<file path="config.mk">
export PLATFORM = asap7
export DESIGN_NAME = fp_div_iter
export DESIGN_NICKNAME = d
export VERILOG_FILES = /design/src/rtl/fp_div_iter.sv
export SDC_FILE = /design/constraint.sdc
export NUM_CORES = 1
export LEC_CHECK = 0
export BUFFER_PORTS_ARGS = -buffer_cell BUFx2_ASAP7_75t_R
export CAP_MARGIN = 0
export CORE_MARGIN = 0.5
export CORE_UTILIZATION = 35
export CORNER = BC
export DETAILED_ROUTE_END_ITERATION = 8
export SYNTH_ARGS = -nofsm -noshare
export SYNTH_HDL_FRONTEND = slang
export SYNTH_SLANG_ARGS = --single-unit
</file>
<file path="constraint.sdc">
# times in ps, capacitances in fF
create_clock -name in_Clk -period 550 [get_ports in_Clk]
set_input_delay 27.5 -clock in_Clk [delete_from_list [all_inputs] [get_ports in_Clk]]
set_output_delay 27.5 -clock in_Clk [all_outputs]
set_load 5 [all_outputs]
</file>
<file path="src/rtl/fp_div_iter.sv">
// Iterative IEEE-754 divider: restoring recurrence retiring QPC quotient bits per cycle,
// with subnormal operands and results, RISC-V rounding modes and fflags.
module fp_div_iter #(
   parameter int EXP_W = 8,
   parameter int MAN_W = 23,
   parameter int QPC   = 1
) (
   input  logic                 in_Clk,
   input  logic                 in_Rst_N,
   input  logic                 in_start,
   input  logic                 in_kill,
   input  logic [2:0]           in_rm,
   input  logic [EXP_W+MAN_W:0] in_numA,
   input  logic [EXP_W+MAN_W:0] in_numB,
   output logic                 out_stall,
   output logic                 out_valid,
   output logic [EXP_W+MAN_W:0] out_result,
   output logic [4:0]           out_flags
);
   // state | meaning
   // IDLE  | waiting for in_start
   // PREP  | unpack, normalise subnormals, detect special operands
   // ITER  | restoring recurrence, QPC quotient bits per cycle
   // ROUND | normalise, denormalise, round, register result and flags

   localparam int W       = 1 + EXP_W + MAN_W;
   localparam int Q_W     = MAN_W + 3;
   localparam int ITERS   = (Q_W + QPC - 1) / QPC;
   localparam int QT_W    = ITERS * QPC;
   localparam int XW      = EXP_W + 3;
   localparam int R_W     = MAN_W + 3;
   localparam int LZ_W    = $clog2(MAN_W + 2);
   localparam int CNT_W   = $clog2(ITERS + 1);
   localparam int BIAS    = (1 << (EXP_W - 1)) - 1;
   localparam int EXP_MAX = (1 << EXP_W) - 1;
   localparam logic [2:0] RM_RTZ = 3'b001;
   localparam logic [2:0] RM_RDN = 3'b010;
   localparam logic [2:0] RM_RUP = 3'b011;
   localparam logic [2:0] RM_RMM = 3'b100;
   localparam logic [W-1:0] QNAN = {1'b0, {EXP_W{1'b1}}, 1'b1, {(MAN_W-1){1'b0}}};

   function automatic logic [LZ_W-1:0] lzc_f(input logic [MAN_W:0] m);
      lzc_f = '0;
      for (int i = 0; i <= MAN_W; i++)
         if (m[i]) lzc_f = LZ_W'(MAN_W - i);
   endfunction

   function automatic logic rnd_inc_f(input logic [2:0] rm, input logic s, input logic lsb,
                                      input logic g, input logic rs);
      case (rm)
         RM_RTZ:  rnd_inc_f = 1'b0;
         RM_RDN:  rnd_inc_f = s & (g | rs);
         RM_RUP:  rnd_inc_f = ~s & (g | rs);
         RM_RMM:  rnd_inc_f = g;
         default: rnd_inc_f = g & (rs | lsb);
      endcase
   endfunction

   typedef enum logic [1:0] {S_IDLE, S_PREP, S_ITER, S_ROUND} state_t;

   state_t               state_q, state_d;
   logic [W-1:0]         a_q, a_d, b_q, b_d;
   logic [2:0]           rm_q, rm_d;
   logic                 sign_q, sign_d;
   logic signed [XW-1:0] exp_q, exp_d;
   logic [R_W-1:0]       rem_q, rem_d;
   logic [MAN_W:0]       div_q, div_d;
   logic [QT_W-1:0]      quo_q, quo_d;
   logic [CNT_W-1:0]     cnt_q, cnt_d;
   logic                 spec_q, spec_d;
   logic [W-1:0]         spec_res_q, spec_res_d;
   logic [4:0]           spec_fl_q, spec_fl_d;
   logic [W-1:0]         result_q, result_d;
   logic [4:0]           flags_q, flags_d;
   logic                 valid_q, valid_d;

   logic [EXP_W-1:0]     ea_raw, eb_raw;
   logic [MAN_W-1:0]     fa, fb;
   logic [MAN_W:0]       ma, mb, ma_n, mb_n;
   logic [LZ_W-1:0]      lz_a, lz_b;
   logic signed [XW-1:0] ea, eb;
   logic a_zero, b_zero, a_inf, b_inf, a_nan, b_nan, a_snan, b_snan, sgn;

   assign ea_raw = a_q[W-2 -: EXP_W];
   assign eb_raw = b_q[W-2 -: EXP_W];
   assign fa     = a_q[MAN_W-1:0];
   assign fb     = b_q[MAN_W-1:0];
   assign sgn    = a_q[W-1] ^ b_q[W-1];
   assign a_zero = (ea_raw == '0) && (fa == '0);
   assign b_zero = (eb_raw == '0) && (fb == '0);
   assign a_inf  = (&ea_raw) && (fa == '0);
   assign b_inf  = (&eb_raw) && (fb == '0);
   assign a_nan  = (&ea_raw) && (fa != '0);
   assign b_nan  = (&eb_raw) && (fb != '0);
   assign a_snan = a_nan & ~fa[MAN_W-1];
   assign b_snan = b_nan & ~fb[MAN_W-1];
   assign ma     = {|ea_raw, fa};
   assign mb     = {|eb_raw, fb};
   assign lz_a   = lzc_f(ma);
   assign lz_b   = lzc_f(mb);
   assign ma_n   = ma << lz_a;
   assign mb_n   = mb << lz_b;
   // Subnormals get exponent 1 minus the shift that normalised them
   assign ea     = (ea_raw == '0) ? XW'(1) - XW'(lz_a) : XW'(ea_raw);
   assign eb     = (eb_raw == '0) ? XW'(1) - XW'(lz_b) : XW'(eb_raw);

   logic         special;
   logic [W-1:0] spec_res;
   logic [4:0]   spec_fl;

   always_comb begin
      special  = a_nan | b_nan | a_inf | b_inf | a_zero | b_zero;
      spec_res = {sgn, {(W-1){1'b0}}};
      spec_fl  = '0;
      if (a_nan | b_nan) begin
         spec_res = QNAN;
         spec_fl  = {a_snan | b_snan, 4'b0000};
      end else if ((a_zero & b_zero) | (a_inf & b_inf)) begin
         spec_res = QNAN;
         spec_fl  = 5'b10000;
      end else if (a_inf) begin
         spec_res = {sgn, {EXP_W{1'b1}}, {MAN_W{1'b0}}};
      end else if (b_zero) begin
         spec_res = {sgn, {EXP_W{1'b1}}, {MAN_W{1'b0}}};
         spec_fl  = 5'b01000;
      end
   end

   logic [R_W-1:0]  rem_it;
   logic [QT_W-1:0] quo_it;

   always_comb begin
      rem_it = rem_q;
      quo_it = quo_q;
      for (int k = 0; k < QPC; k++) begin
         if (rem_it >= R_W'(div_q)) begin
            rem_it = rem_it - R_W'(div_q);
            quo_it = {quo_it[QT_W-2:0], 1'b1};
         end else begin
            quo_it = {quo_it[QT_W-2:0], 1'b0};
         end
         rem_it = rem_it << 1;
      end
   end

   logic [Q_W-1:0]       q_top, ext;
   logic [MAN_W:0]       sig;
   logic                 surplus, sticky0, sticky, g_b, r_b, rs, inexact, inc, inc_n;
   logic                 tiny, ovf, to_inf;
   logic signed [XW-1:0] exp_r, sh;
   logic [EXP_W-1:0]     e_field;
   logic [W-1:0]         sum, rnd_res;
   logic [4:0]           rnd_fl;

   always_comb begin
      q_top   = quo_q[QT_W-1 -: Q_W];
      surplus = 1'b0;
      for (int i = 0; i < QT_W - Q_W; i++) surplus = surplus | quo_q[i];
      sticky0 = (|rem_q) | surplus;
      // A quotient below 1 has one fewer bit of precision; the missing round bit
      // is implied by a nonzero remainder, so guard plus sticky still rounds exactly
      if (q_top[Q_W-1]) begin
         sig   = q_top[Q_W-1:2];
         g_b   = q_top[1];
         r_b   = q_top[0];
         exp_r = exp_q;
      end else begin
         sig   = q_top[Q_W-2:1];
         g_b   = q_top[0];
         r_b   = 1'b0;
         exp_r = exp_q - XW'(1);
      end
      inc_n   = rnd_inc_f(rm_q, sign_q, sig[0], g_b, r_b | sticky0);
      tiny    = (int'(exp_r) < 0) || ((int'(exp_r) == 0) && !((&sig) && inc_n));
      ext     = {sig, g_b, r_b};
      sticky  = sticky0;
      e_field = exp_r[EXP_W-1:0];
      sh      = '0;
      if (int'(exp_r) <= 0) begin
         sh = XW'(1) - exp_r;
         for (int i = 0; i < Q_W; i++)
            if (XW'(i) < sh) sticky = sticky | ext[i];
         ext     = ext >> sh;
         e_field = '0;
      end
      rs      = ext[0] | sticky;
      inexact = ext[1] | rs;
      inc     = rnd_inc_f(rm_q, sign_q, ext[2], ext[1], rs);
      // A carry out of the fraction bumps the exponent, including subnormal to normal
      sum     = {1'b0, e_field, ext[Q_W-2:2]} + W'(inc);
      ovf     = (int'(exp_r) >= EXP_MAX) || (&sum[W-2 -: EXP_W]) || sum[W-1];
      case (rm_q)
         RM_RTZ:  to_inf = 1'b0;
         RM_RDN:  to_inf = sign_q;
         RM_RUP:  to_inf = ~sign_q;
         default: to_inf = 1'b1;
      endcase
      if (ovf) begin
         rnd_res = to_inf ? {sign_q, {EXP_W{1'b1}}, {MAN_W{1'b0}}}
                          : {sign_q, {(EXP_W-1){1'b1}}, 1'b0, {MAN_W{1'b1}}};
         rnd_fl  = 5'b00101;
      end else begin
         rnd_res = {sign_q, sum[W-2:0]};
         rnd_fl  = {3'b000, tiny & inexact & (int'(exp_r) <= 0), inexact};
      end
   end

   always_comb begin
      state_d    = state_q;
      a_d        = a_q;
      b_d        = b_q;
      rm_d       = rm_q;
      sign_d     = sign_q;
      exp_d      = exp_q;
      rem_d      = rem_q;
      div_d      = div_q;
      quo_d      = quo_q;
      cnt_d      = cnt_q;
      spec_d     = spec_q;
      spec_res_d = spec_res_q;
      spec_fl_d  = spec_fl_q;
      result_d   = result_q;
      flags_d    = flags_q;
      valid_d    = 1'b0;
      case (state_q)
         S_IDLE: begin
            if (in_start && !in_kill) begin
               a_d     = in_numA;
               b_d     = in_numB;
               rm_d    = in_rm;
               state_d = S_PREP;
            end
         end
         S_PREP: begin
            sign_d     = sgn;
            exp_d      = ea - eb + XW'(BIAS);
            rem_d      = R_W'(ma_n);
            div_d      = mb_n;
            quo_d      = '0;
            cnt_d      = '0;
            spec_d     = special;
            spec_res_d = spec_res;
            spec_fl_d  = spec_fl;
            state_d    = special ? S_ROUND : S_ITER;
         end
         S_ITER: begin
            rem_d = rem_it;
            quo_d = quo_it;
            cnt_d = cnt_q + CNT_W'(1);
            if (cnt_q == CNT_W'(ITERS - 1)) state_d = S_ROUND;
         end
         S_ROUND: begin
            result_d = spec_q ? spec_res_q : rnd_res;
            flags_d  = spec_q ? spec_fl_q : rnd_fl;
            valid_d  = 1'b1;
            state_d  = S_IDLE;
         end
         default: state_d = S_IDLE;
      endcase
      if (in_kill && (state_q != S_IDLE)) begin
         state_d  = S_IDLE;
         valid_d  = 1'b0;
         result_d = result_q;
         flags_d  = flags_q;
      end
   end

   always_ff @(posedge in_Clk) begin
      if (!in_Rst_N) begin
         state_q    <= S_IDLE;
         a_q        <= '0;
         b_q        <= '0;
         rm_q       <= '0;
         sign_q     <= 1'b0;
         exp_q      <= '0;
         rem_q      <= '0;
         div_q      <= '0;
         quo_q      <= '0;
         cnt_q      <= '0;
         spec_q     <= 1'b0;
         spec_res_q <= '0;
         spec_fl_q  <= '0;
         result_q   <= '0;
         flags_q    <= '0;
         valid_q    <= 1'b0;
      end else begin
         state_q    <= state_d;
         a_q        <= a_d;
         b_q        <= b_d;
         rm_q       <= rm_d;
         sign_q     <= sign_d;
         exp_q      <= exp_d;
         rem_q      <= rem_d;
         div_q      <= div_d;
         quo_q      <= quo_d;
         cnt_q      <= cnt_d;
         spec_q     <= spec_d;
         spec_res_q <= spec_res_d;
         spec_fl_q  <= spec_fl_d;
         result_q   <= result_d;
         flags_q    <= flags_d;
         valid_q    <= valid_d;
      end
   end

   assign out_stall  = (state_q != S_IDLE);
   assign out_valid  = valid_q;
   assign out_result = result_q;
   assign out_flags  = flags_q;

endmodule
</file>
# Word level (Yosys, flattened, before mapping)
# Cells that the tools add are included.
totals:
  word_cells: 294
  inputBits: 71
  out_inout_bits: 39
  ff_bits: 238
classes:
  bitwise_logic: 56
  n_reduce_logical: 36
  order_cmp: 30
  muxes: 134
  eq_ne: 10
  add_sub_neg: 9
  n_shift: 3
op_table:
  columns: ["op", "count"]
  rows:
  - ["2-to-1 mux 5 bit", 51]
  - ["< comparator 6 x 11 -> 1 bit, first input constant", 10]
  - ["one-hot mux 26 bit (2 select lines)", 2]
  - ["2-to-1 mux 32 bit", 3]
  - ["2-to-1 mux 31 bit", 3]
  - ["< comparator 5 x 11 -> 1 bit, first input constant", 8]
  - ["2-to-1 mux 1 bit", 57]
  - ["2-to-1 mux 25 bit", 2]
  - ["2-to-1 mux 24 bit", 2]
  - ["<< shifter 24 x 5 -> 24 bit", 2]
  - ["zero test 23 bit", 2]
  - ["nonzero test 23 bit", 2]
  - ["< comparator 4 x 11 -> 1 bit, first input constant", 4]
  - ["bitwise OR 1 bit", 38]
  - ["2-to-1 mux 11 bit", 3]
  - ["adder 31 x 1 -> 32 bit", 1]
  - ["zero test 32 bit", 1]
  - [">= comparator 26 x 24 -> 1 bit", 1]
  - ["OR reduction 26 bit", 1]
  - [">> shifter 26 x 11 -> 25 bit", 1]
  - ["subtractor 25 x 24 -> 25 bit", 1]
  - ["AND reduction 24 bit", 1]
  - ["AND reduction 8 bit", 3]
  - ["< comparator 3 x 11 -> 1 bit, first input constant", 2]
  - ["other kinds (38)", 77]

# Depth between registers and ports, before layout
# Gate-level depths: netlist of the first run.
depth:
  ltp_word: 91
  ltp_mapped: 27
  mapped_depth_nobuf: 26

# Worst setup path after synthesis of the first run
# Ideal clock, no wire load.
synth_path:
  path_kind: "register to register"
  startpoint: "register exp_q[6]"
  endpoint: "register result_q[22], in the netlist out_result[22]"
  path_stages_with_launch: 23
  path_buffers: 5
  t_arrival_ps: 520.1
  synth_period_minus_slack_ps: 530.2
  setup_slack_ps: 19.8
  setup_time_ps: 10.1
  required_time_ps: 539.9
  cell_sequence: "DFFHQNx1 BUFx4f AND4x2 OA211x2 XNOR2x1 BUFx6f BUFx6f AND3x4 AOI211x1 OA33x2 AOI22x1 AO221x1 AND3x1 BUFx6f AND3x2 AND4x1 XNOR2x2 OR4x1 OA31x2 BUFx6f AND3x1 OR4x1 OA211x2"
synth_between:
  elab_chain_cells: 91
  elab_cells_between_ends: 124
  classes_between: "add/sub (3); order compare (28); shift (1); mux (58); bitwise (31); reduce/logical (3)"
synth_lines:
  columns: ["element", "line", "source"]
  rows:
  - ["from (decl)", "65", "logic signed [XW-1:0] exp_q, exp_d;"]
  - ["from (signal assigned)", "292", "exp_q <= exp_d;"]
  - ["subtractor 11 x 2 -> 11 bit", "171", "exp_r = exp_q - XW'(1);"]
  - ["2-to-1 mux 11 bit *", "162", "if (q_top[Q_W-1]) begin"]
  - ["subtractor 2 x 11 -> 11 bit", "180", "sh = XW'(1) - exp_r;"]
  - ["< comparator 1 x 11 -> 1 bit", "182", "if (XW'(i) < sh) sticky = sticky | ext[i];"]
  - ["2-to-1 mux 1 bit", "182", null]
  - ["2-to-1 mux 1 bit", "179", "if (int'(exp_r) <= 0) begin"]
  - ["bitwise OR 1 bit", "182", null]
  - ["2-to-1 mux 1 bit", "182", null]
  - ["[... 74 more ...]", null, null]
  - ["bitwise OR 1 bit (on tied branches)", "55, 52, 53", null]
  - ["AND 1 bit (on tied branches)", "55, 52, 53", null]
  - ["one-hot mux 1 bit (4 select lines)", "50", "case (rm)"]
  - ["adder 31 x 1 -> 32 bit", "190", "sum = {1'b0, e_field, ext[Q_W-2:2]} + W'(inc);"]
  - ["AND reduction 8 bit", "191", "ovf = (int'(exp_r) >= EXP_MAX) || (&sum[W-2 -: EXP_W]) || sum[W-1];"]
  - ["logical OR 1 bit (2 in series)", "191", null]
  - ["2-to-1 mux 31 bit *", "198", "if (ovf) begin"]
  - ["2-to-1 mux 32 bit *", "253", "result_d = spec_q ? spec_res_q : rnd_res;"]
  - ["to (signal assigned)", "300", "result_q <= result_d;"]
  - ["to (decl)", "73", "logic [W-1:0] result_q, result_d;"]
# Mark *: on every way between the ends. The rest lies on a longest branch, timed or not. The select of a mux whose other input is x is not followed.
# A chain may end at the register's enable or synchronous reset.

# Worst setup path after layout of the first run
layout_path:
  startpoint: "register quo_q[25], in the netlist q_top[25]"
  endpoint: "register result_q[4], in the netlist out_result[4]"
layout_between:
  elab_chain_cells: 90
  elab_cells_between_ends: 127
  classes_between: "add/sub (2); order compare (28); shift (1); mux (61); bitwise (32); reduce/logical (3)"
layout_lines:
  columns: ["element", "line", "source"]
  rows:
  - ["from (decl)", "68", "logic [QT_W-1:0] quo_q, quo_d;"]
  - ["from (signal assigned)", "295", "quo_q <= quo_d;"]
  - ["2-to-1 mux 11 bit", "162", null]
  - ["subtractor 2 x 11 -> 11 bit", "180", null]
  - ["< comparator 1 x 11 -> 1 bit", "182", null]
  - ["2-to-1 mux 1 bit", "182", null]
  - ["2-to-1 mux 1 bit", "179", null]
  - ["bitwise OR 1 bit", "182", null]
  - ["2-to-1 mux 1 bit", "182", null]
  - ["2-to-1 mux 1 bit", "179", null]
  - ["[... 73 more ...]", null, null]
  - ["bitwise OR 1 bit (on tied branches)", "55, 52, 53", null]
  - ["AND 1 bit (on tied branches)", "55, 52, 53", null]
  - ["one-hot mux 1 bit (4 select lines)", "50", null]
  - ["adder 31 x 1 -> 32 bit", "190", null]
  - ["AND reduction 8 bit", "191", null]
  - ["logical OR 1 bit (2 in series)", "191", null]
  - ["2-to-1 mux 31 bit *", "198", null]
  - ["2-to-1 mux 32 bit *", "253", null]
# Marks and branches as above.

==> flow_metrics.env, run 1 <==
export IMPL_outcome="completed"
export IMPL_pin_count=110
export IMPL_ys_seq_elements=205
export IMPL_yosysUniqueCellTypes=50
export IMPL_post_route_period_util=0.9881
export IMPL_wl_um=7410
export IMPL_max_clock_freq_mhz=1840
export IMPL_power_leakage_nw=209.2
export IMPL_port_buffers=109
export IMPL_clock_sinks=205
export IMPL_cts_max_level=1
export IMPL_worstPathRequired_ps=600
export IMPL_first_pass_iters=4
export IMPL_seq_area_frac_synth=0.2138
export IMPL_cts_tree="built"
export IMPL_first_global_vias=21046
export IMPL_routabilityCongestion=0.6369
export IMPL_worstSetupEndpointType="register"
export IMPL_drive_gt1_frac=0.4371
export IMPL_ant_nets=0
export IMPL_rows=104
export IMPL_tns_ps=0
export IMPL_p_per_area_nw_per_um2=8373
export IMPL_cp_start_kind="register"
export IMPL_cts_made_buffers=14
export IMPL_hold_viol_final=0
export IMPL_die_w_um=29.26
export IMPL_synth_top_cell_area_share=0.2138
export IMPL_setup_slack_ps=6.519
export IMPL_yosysWarnings=1
export IMPL_path_clk_slew_ps=14
export IMPL_rsz0062_at_grt="false"
export IMPL_crit_arrival_ps=593
export IMPL_grt_pass1_wl_um=11260
export IMPL_syn_area_per_cell_um2=0.1187
export IMPL_synth_ff_type="DFFHQNx1"
export IMPL_hp_class="primary input to register"
export IMPL_finClkSkew_ps=8.370
export IMPL_crit_type="register to register"
export IMPL_worst_pin_slew_ps=267.9
export IMPL_routed_via_count=23661
export IMPL_period_needed_ps=543.5
export IMPL_relSlewSlack=0.1628
export IMPL_postSynth_asyncResetShare=0
export IMPL_drt_iter0_drc=796
export IMPL_dieArea_um2=856.3
export IMPL_via_per_inst=8.511
export IMPL_wl_m3_um=3790
export IMPL_root_buffer="BUFx8"
export IMPL_finalSetupViolCount=0
export IMPL_clock_path_buffers=3
export IMPL_grtUsageTotal=0.1003
export IMPL_diodes=0
export IMPL_core_area_um2=791.5
export IMPL_drc=0
export IMPL_start_util=0.3532
export IMPL_dp_hpwl_um=5630
export IMPL_max_cap_violations=0
export IMPL_yosys_area_top_type="DFFHQNx1"
export IMPL_die_h_um=29.26
export IMPL_layout_common_cells="OA211x2, BUFx2, INVx1"
export IMPL_grt_max_degree=134
export IMPL_wl_m4_um=662
export IMPL_area_growth_pct=9.043
export IMPL_nets=2589
export IMPL_drv_slew=0
export IMPL_layout_commonest_cell="OA211x2"
export IMPL_vdd_drop_max_mv=2.879
export IMPL_grt_ovfl_total=0
export IMPL_worstSkewPairLatency_ps=67
export IMPL_synthesis_instances=2355
export IMPL_synth_fp_nets=2431
export IMPL_wl_per_cell_um=2.665
export IMPL_dp_slack_ps=8.604
export IMPL_synth_area_leaders="DFFHQNx1, OA211x2, NAND2x1"
export IMPL_syn_area_um2=279.6
export IMPL_cp_max_fo=45
export IMPL_drt_m2_wl_um=2780
[worst max-delay path, cell delays in order (launching register included)]
cell and delay (ps):
DFFHQNx2 44, BUFx6f 19, BUFx10 21, BUFx12f 27
NAND2x1 13, OA211x2 26, NOR2x1 12, OA33x2 31
OAI22x1 16, AO32x1 21, AO31x2 23, AND5x1 32
AND3x1 24, AND3x2 27, AND4x1 25, XNOR2x2 27
OR4x1 28, OA31x2 25, BUFx6f 21, AO21x1 23
OAI21x1 6
[where the power goes]
| part | internal, W | total (W) | switching (W) |
|---|---|---|---|
| clock network | 0.000281 | 0.000495 | 0.000214 |
| logic | 0.000679 | 0.00140 | 0.000719 |
| registers | 0.000609 | 0.000660 | 0.0000518 |
| total | 0.00157 | 0.00255 | 0.000984 |
[final timing paths]
| kind | start | end | slack [ps] | depth (start not counted) |
|---|---|---|---|---|
| max | q_top[25]$_SDFFE_PN0P_ | out_result[4]$_SDFFE_PN0P_ | 7 | 20 |
| max reg2reg | q_top[25]$_SDFFE_PN0P_ | out_result[4]$_SDFFE_PN0P_ | 7 | 20 |
| min reg2reg | out_flags[1]$_SDFFE_PN0P_ | out_flags[1]$_SDFFE_PN0P_ | 35 | 1 |
| min | in_numB[28] | b_q[28]$_SDFFE_PN0P_ | 5 | 4 |
[registers in the layout, indices dropped and copies added, names as in the netlist, 3 cells and up]
name	cells
b_q	32
out_flags	5
div_q	24
rem_q	26
cnt_q	5
spec_res_q	3
a_q	32
q_top	26
out_result	32
rm_q	3
exp_q	10
[per-stage QoR]
step	hold WS (ps)	std cells	total power, W	instance area [um2]	util
2_1_floorplan	33.57	2355	0.001875	279.6	-
3_3_place_gp	34.85	2603	0.002018	287.1	0.3627
3_5_place_dp	35.01	2604	0.002027	287.3	0.3630
4_1_cts	1.328	2774	0.002538	303.9	0.3839
5_1_grt	1.186	2780	0.002622	304.9	0.3852
6_report	5.139	2780	0.002553	304.9	0.3852
[logic make-up (layout without fill, tap and decap cells)]
logic type / count (synthesis) / count (layout) / share of synthesized area
compound gates: 866 / 866 / 0.3775
xor+xnor: 105 / 105 / 0.06034
fa+ha+maj: 28 / 28 / 0.01445
buf+inv: 400 / 564 / 0.08501
flops: 205 / 205 / 0.2138
simple gates: 751 / 751 / 0.2489
[cell type report]
cell class	instances	area (um2)
clock inverters	1	0.3208
well taps	261	7.611
fillers	3821	486.7
inverters	211	9.244
clock buffers	21	5.497
flip-flops and latches	205	59.79
multi-input cells	1750	196.1
repair buffers	331	26.26
[synth_stat cells, types with 38 or more instances]
| cell type | n |
|---|---|
| OA21x2 | 102 |
| AO32x1 | 40 |
| XNOR2x2 | 92 |
| OR2x2 | 44 |
| AO21x1 | 161 |
| BUFx2 | 168 |
| AND4x1 | 63 |
| AO221x1 | 57 |
| DFFHQNx1 | 205 |
| AOI21x1 | 50 |
| INVx1 | 210 |
| OA211x2 | 260 |
| OAI21x1 | 64 |
| OR3x1 | 87 |
| AOI211x1 | 38 |
| AND2x2 | 140 |
| NAND2x1 | 187 |
| AND3x1 | 117 |
[layer usage]
metal,share of wire,global-route usage
M2,0.38,0.2322
M3,0.51,0.2155
M4,0.089,0.01940
M5,0.023,0.01509
M6,0,0
M7,0.00067,0
[repair_timing]
action                     in CTS  in global routing
hold buffers                  148                  0
hold endpoints to repair       68                  0
setup endpoints to repair       0                 33
gates resized for setup         0                  8
setup buffers                   0                  5
(Power assumes the default switching activity.)
==> run 2, diff against run 1 <==
--- a/config.mk
+++ b/config.mk
@@ -11,6 +11,7 @@
 export CORE_UTILIZATION = 35
 export CORNER = BC
 export DETAILED_ROUTE_END_ITERATION = 8
+export PLACE_DENSITY = 0.54
 export SYNTH_ARGS = -nofsm -noshare
 export SYNTH_HDL_FRONTEND = slang
 export SYNTH_SLANG_ARGS = --single-unit
==> run 2 against run 1 <==
Compared with the run above: clock power fell by 4.8%; design area barely moved; clock skew fell by 1.8 ps; total power fell by 0.90%.
==> flow_metrics.env, run 2 (same netlist as run 1, synthesis figures left out) <==
export IMPL_cts_max_level=1
export IMPL_wl_m3_um=3935
export IMPL_seqPwrFrac=0.260
export IMPL_diodes=0
export IMPL_max_clock_freq_mhz=1858
export IMPL_pin_count=110
export IMPL_power_leakage_nw=208.1
export IMPL_area_growth_pct=9.027
export IMPL_regArea_um2=59.79
export IMPL_hold_end="b_q[10]$_SDFFE_PN0P_"
export IMPL_total_power_w=0.002530
export IMPL_nets=2593
export IMPL_worstSkewPairLatency_ps=67
export IMPL_rr_endpoint="out_result[8]$_SDFFE_PN0P_"
export IMPL_layout_common_cells="OA211x2, BUFx2, INVx1"
export IMPL_multi_input_area_um2=196.3
export IMPL_relSlewSlack=0.3391
export IMPL_hp_class="primary input to register"
export IMPL_holdPathStages=4
export IMPL_p_per_area_nw_per_um2=8299
export IMPL_routabilityCongestion=0.6179
export IMPL_drv_slew=0
export IMPL_grt_ovfl_total=0
export IMPL_dieArea_um2=856.3
export IMPL_ff2ff_path_depth=20
export IMPL_vdd_drop_max_mv=2.738
export IMPL_hold_viol_final=0
export IMPL_wl_m4_um=561
export IMPL_core_area_um2=791.5
export IMPL_max_cap_violations=0
export IMPL_drt_iter0_drc=662
export IMPL_worst_pin_slew_ps=211.5
export IMPL_worstSetupEndpointType="register"
export IMPL_hp_start="in_numB[10]"
export IMPL_clkPwrFrac=0.186
export IMPL_cts_made_buffers=14
export IMPL_layout_commonest_cell="OA211x2"
export IMPL_dp_hpwl_um=5827
export IMPL_grt_pass1_wl_um=11500
export IMPL_routed_via_count=23572
export IMPL_internal_power_w=0.001530
export IMPL_start_util=0.3532
export IMPL_dp_slack_ps=3.480
export IMPL_drc=0
export IMPL_outcome="completed"
export IMPL_finClkSkew_ps=6.613
export IMPL_cts_tree="built"
export IMPL_rows=104
export IMPL_p_comb_frac=0.553
export IMPL_holdWs_ps=4.902
export IMPL_first_pass_iters=5
export IMPL_setup_slack_ps=11.82
export IMPL_crit_arrival_ps=588
export IMPL_via_per_inst=8.464
export IMPL_fillCellCount=3909
export IMPL_ant_nets=0
export IMPL_grt_max_degree=81
export IMPL_post_route_period_util=0.9785
export IMPL_drt_m2_wl_um=2950
export IMPL_cp_start_kind="register"
export IMPL_rr_startpoint="exp_q[3]$_SDFFE_PN0P_"
export IMPL_finalSetupViolCount=0
export IMPL_p_sw_w=0.0009997
export IMPL_switching_share=0.3952
export IMPL_clock_path_buffers=3
export IMPL_root_buffer="BUFx8"
export IMPL_period_needed_ps=538.2
export IMPL_grtUsageTotal=0.1034
export IMPL_wl_um=7630
export IMPL_port_buffers=109
export IMPL_wl_per_cell_um=2.740
export IMPL_die_h_um=29.26
export IMPL_worstPathRequired_ps=600
export IMPL_die_w_um=29.26
export IMPL_cp_max_fo=24
export IMPL_first_global_vias=21096
export IMPL_clock_sinks=205
export IMPL_path_clk_slew_ps=15
export IMPL_r2r_slack_ps=12
export IMPL_drive_gt1_frac=0.4378
export IMPL_crit_type="register to register"
[run 2: power by group through the flow]
stage,combinational [W],sequential [W],clock (W)
4_1_cts,0.00138,0.000660,0.000477
3_5_place_dp,0.00135,0.000677,0
2_1_floorplan,0.00122,0.000659,0
6_report,0.00140,0.000659,0.000471
3_3_place_gp,0.00135,0.000677,0
5_1_grt,0.00144,0.000661,0.000494
[run 2: through the flow]
step | instances | instance area, um2 | setup TNS [ps] | util
detailed placement | 2611 | 287.8 | 0 | 0.3635
finish | 2785 | 304.8 | 0 | 0.3851
floorplan | 2355 | 279.6 | 0 | -
global route | 2785 | 304.8 | -1.454 | 0.3851
CTS | 2781 | 304.1 | 0 | 0.3842
global placement | 2611 | 287.8 | 0 | 0.3635
[run 2: area by class of cell]
type	instances	share of cell area
Clock inverter	4	0.002870
Multi-Input combinational cell	1751	0.6439
Tap cell	261	0.02497
Timing Repair Buffer	334	0.08600
Inverter	211	0.03033
Sequential cell	205	0.1962
Clock buffer	19	0.01574
[run 2: how the worst max path moves through the flow]
stage,to,cells past startpoint,startpoint
floorplan,out_result[22]$_SDFFE_PN0P_,22,exp_q[6]$_SDFFE_PN0P_
global placement,out_result[4]$_SDFFE_PN0P_,19,exp_q[2]$_SDFFE_PN0P_
detailed placement,out_result[6]$_SDFFE_PN0P_,20,q_top[25]$_SDFFE_PN0P_
CTS,out_result[6]$_SDFFE_PN0P_,18,exp_q[2]$_SDFFE_PN0P_
global route,out_result[3]$_SDFFE_PN0P_,21,exp_q[5]$_SDFFE_PN0P_
finish,out_result[8]$_SDFFE_PN0P_,20,exp_q[3]$_SDFFE_PN0P_
[run 2: timing repair]
action / CTS / global route
hold buffers: 147 / 0
resized for setup: 0 / 8
setup endpoints to repair: 0 / 29
endpoints found under the hold margin: 68 / 0
setup buffers: 0 / 3
[run 2: metal layers]
| layer | vias up | GRT usage |
|---|---|---|
| M7 | - | 0 |
| M6 | 2 | 0 |
| M5 | 2 | 0.01621 |
| M4 | 159 | 0.01806 |
| M3 | 1303 | 0.2222 |
| M2 | 13112 | 0.2409 |
| M1 | 8994 | - |
[run 2: worst max-delay path, cell delays in order, from the launching register on]
cell,delay [ps]
DFFHQNx1,45
AND3x1,28
OA211x2,30
BUFx6f,16
AOI21x1,7
BUFx6f,23
BUFx3,26
OR5x1,33
AO222x2,31
OR4x1,28
AO211x2,22
AO221x1,27
AND3x2,20
AND3x4,24
AND4x1,15
XNOR2x2,20
OR4x1,28
OA31x2,27
BUFx4f,26
AO21x1,25
OAI21x1,6
==> run 3, diff against run 2 <==
--- a/config.mk
+++ b/config.mk
@@ -7,11 +7,12 @@
 export LEC_CHECK = 0
 export BUFFER_PORTS_ARGS = -buffer_cell BUFx2_ASAP7_75t_R
 export CAP_MARGIN = 0
-export CORE_MARGIN = 0.5
-export CORE_UTILIZATION = 35
+export CORE_MARGIN = 1
+export CORE_UTILIZATION = 63
 export CORNER = BC
 export DETAILED_ROUTE_END_ITERATION = 8
-export PLACE_DENSITY = 0.54
+export MAX_ROUTING_LAYER = M5
+export PLACE_DENSITY = 0.85
 export SYNTH_ARGS = -nofsm -noshare
 export SYNTH_HDL_FRONTEND = slang
 export SYNTH_SLANG_ARGS = --single-unit
==> run 3 against run 2 <==
Compared with the run above: combinational power barely moved; critical path type unchanged; core utilization rose by 31 points; largest cell class unchanged; fmax fell by 0.73%.
==> flow_metrics.env, run 3 (same netlist as run 1, synthesis figures left out) <==
export IMPL_finClkSkew_ps=6.158
export IMPL_crit_type="register to register"
export IMPL_crit_family="simple AND/OR/NAND/NOR gates"
export IMPL_grtUsageTotal=0.2134
export IMPL_crit_arrival_ps=604
export IMPL_root_buffer="BUFx4"
export IMPL_layout_common_cells="BUFx2, OA211x2, INVx1"
export IMPL_rows=77
export IMPL_fin_util=0.6990
export IMPL_cp_max_fo=69
export IMPL_hp_class="primary input to register"
export IMPL_wl_per_cell_um=2.757
export IMPL_clock_path_buffers=3
export IMPL_worst_pin_slew_ps=243.8
export IMPL_power_leakage_nw=210.1
export IMPL_via_per_inst=9.072
export IMPL_cts_max_level=1
export IMPL_first_pass_iters=7
export IMPL_routabilityCongestion=0.8100
export IMPL_cpPeakStageDelay_ps=44
export IMPL_die_h_um=23.07
export IMPL_p_per_area_nw_per_um2=8318
export IMPL_grt_ovfl_total=0
export IMPL_crit_slowest_cell="DFFHQNx2"
export IMPL_clock_sinks=205
export IMPL_worstPathRequired_ps=612
export IMPL_crit_chain="BUFx6f, BUFx24, AND2x2, AOI21x1, BUFx3, AOI21x1, NOR3x1, OA211x2, AO211x2, AO31x2, AND5x1, AND3x2, AND3x4, AND4x1, XNOR2x2, OR4x1, OA31x2, BUFx12f, AND3x1, OR3x1, OAI21x1"
export IMPL_period_needed_ps=542.2
export IMPL_diodes=0
export IMPL_worstSetupEndpointType="register"
export IMPL_area_growth_pct=9.189
export IMPL_post_route_period_util=0.9857
export IMPL_die_w_um=23.07
export IMPL_drv_slew=0
export IMPL_relSlewSlack=0.2380
export IMPL_max_clock_freq_mhz=1845
export IMPL_grt_max_degree=91
export IMPL_nets=2652
export IMPL_finalSetupViolCount=0
export IMPL_hold_viol_final=0
export IMPL_dieArea_um2=532.0
export IMPL_worstSkewPairLatency_ps=77
export IMPL_start_util=0.6402
export IMPL_drive_gt1_frac=0.4521
export IMPL_crit_top_cell="AOI21x1"
export IMPL_grt_pass1_wl_um=11460
export IMPL_dp_hpwl_um=5293
export IMPL_max_cap_violations=0
export IMPL_vdd_drop_max_mv=3.162
export IMPL_rsz0062_at_grt="false"
export IMPL_placed_area_um2=283.7
export IMPL_core_area_um2=436.7
export IMPL_first_global_vias=21606
export IMPL_cts_tree="built"
export IMPL_drc=0
export IMPL_wl_um=7565
export IMPL_port_buffers=109
export IMPL_ant_nets=0
export IMPL_pin_count=110
export IMPL_layout_commonest_cell="BUFx2"
export IMPL_finalInstanceArea_um2=305.3
export IMPL_path_clk_slew_ps=13
export IMPL_cp_start_kind="register"
export IMPL_drt_iter0_drc=1026
export IMPL_path_buf_inv=4
export IMPL_outcome="completed"
export IMPL_routed_via_count=24894
export IMPL_cts_made_buffers=25
## run 3: what timing repair did
| item | in CTS | in global routing |
|---|---|---|
| gates cloned | 1 | 0 |
| resized for setup | 1 | 4 |
| setup endpoints to repair | 1 | 25 |
| pin swaps | 2 | 1 |
| setup buffers | 4 | 1 |
| hold endpoints to repair | 70 | 0 |
| hold buffers | 205 | 0 |
## run 3: metrics by stage
step                      worst slack [ps]  TNS (ps)  hold slack [ps]  power, W  instances
after global routing                0.8912         0            2.296  0.002591       2744
after global placement               6.018         0            34.80  0.001992       2491
final                                7.848         0            6.517  0.002539       2744
after floorplan                      19.79         0            33.57  0.001875       2355
after detailed placement            -3.021    -4.520            35.04  0.002009       2492
after CTS                            1.495         0            3.092  0.002495       2743
## run 3: layer usage
| metal | up-vias | GRT usage | wire (um) |
|---|---|---|---|
| M1 | 9120 | - | - |
| M2 | 12994 | 0.3723 | 2329 |
| M6 | 0 | - | 0 |
| M5 | 0 | 0.03568 | 252 |
| M4 | 243 | 0.05534 | 1300 |
| M3 | 2537 | 0.3339 | 3683 |
| M7 | - | - | 0 |
## run 3: path summary, 6_finish.rpt
| check | slack [ps] | cells after the start | startpoint | to |
|---|---|---|---|---|
| worst min-delay path | 7 | 5 | in_numA[21] | a_q[21]$_SDFFE_PN0P_ |
| worst max register to register | 8 | 21 | q_top[25]$_SDFFE_PN0P_ | out_result[23]$_SDFFE_PN0P_ |
| worst min register to register | 35 | 1 | out_result[21]$_SDFFE_PN0P_ | out_result[21]$_SDFFE_PN0P_ |
| worst max-delay path | 8 | 21 | q_top[25]$_SDFFE_PN0P_ | out_result[23]$_SDFFE_PN0P_ |
## run 3: tightest hold or removal path, cell delays in order
cell and delay (ps):
BUFx2 11, BUFx2 12, BUFx2 12, OA211x2 21, BUFx2 13
## run 3: final cells by class
cell class	instances	area (um2)
Clock buffer	36	5.336
Clock inverter	5	0.4082
Fill cell	1932	131.5
Inverter	211	9.244
Multi-Input combinational cell	1751	196.3
Sequential cell	205	59.79
Tap cell	154	4.491
Timing Repair Buffer	382	29.71
## run 3: report_power, final
group	internal, W	switching (W)
clock	0.000245	0.000215
sequential	0.000609	0.0000528
combinational	0.000687	0.000731
total	0.00154	0.000998
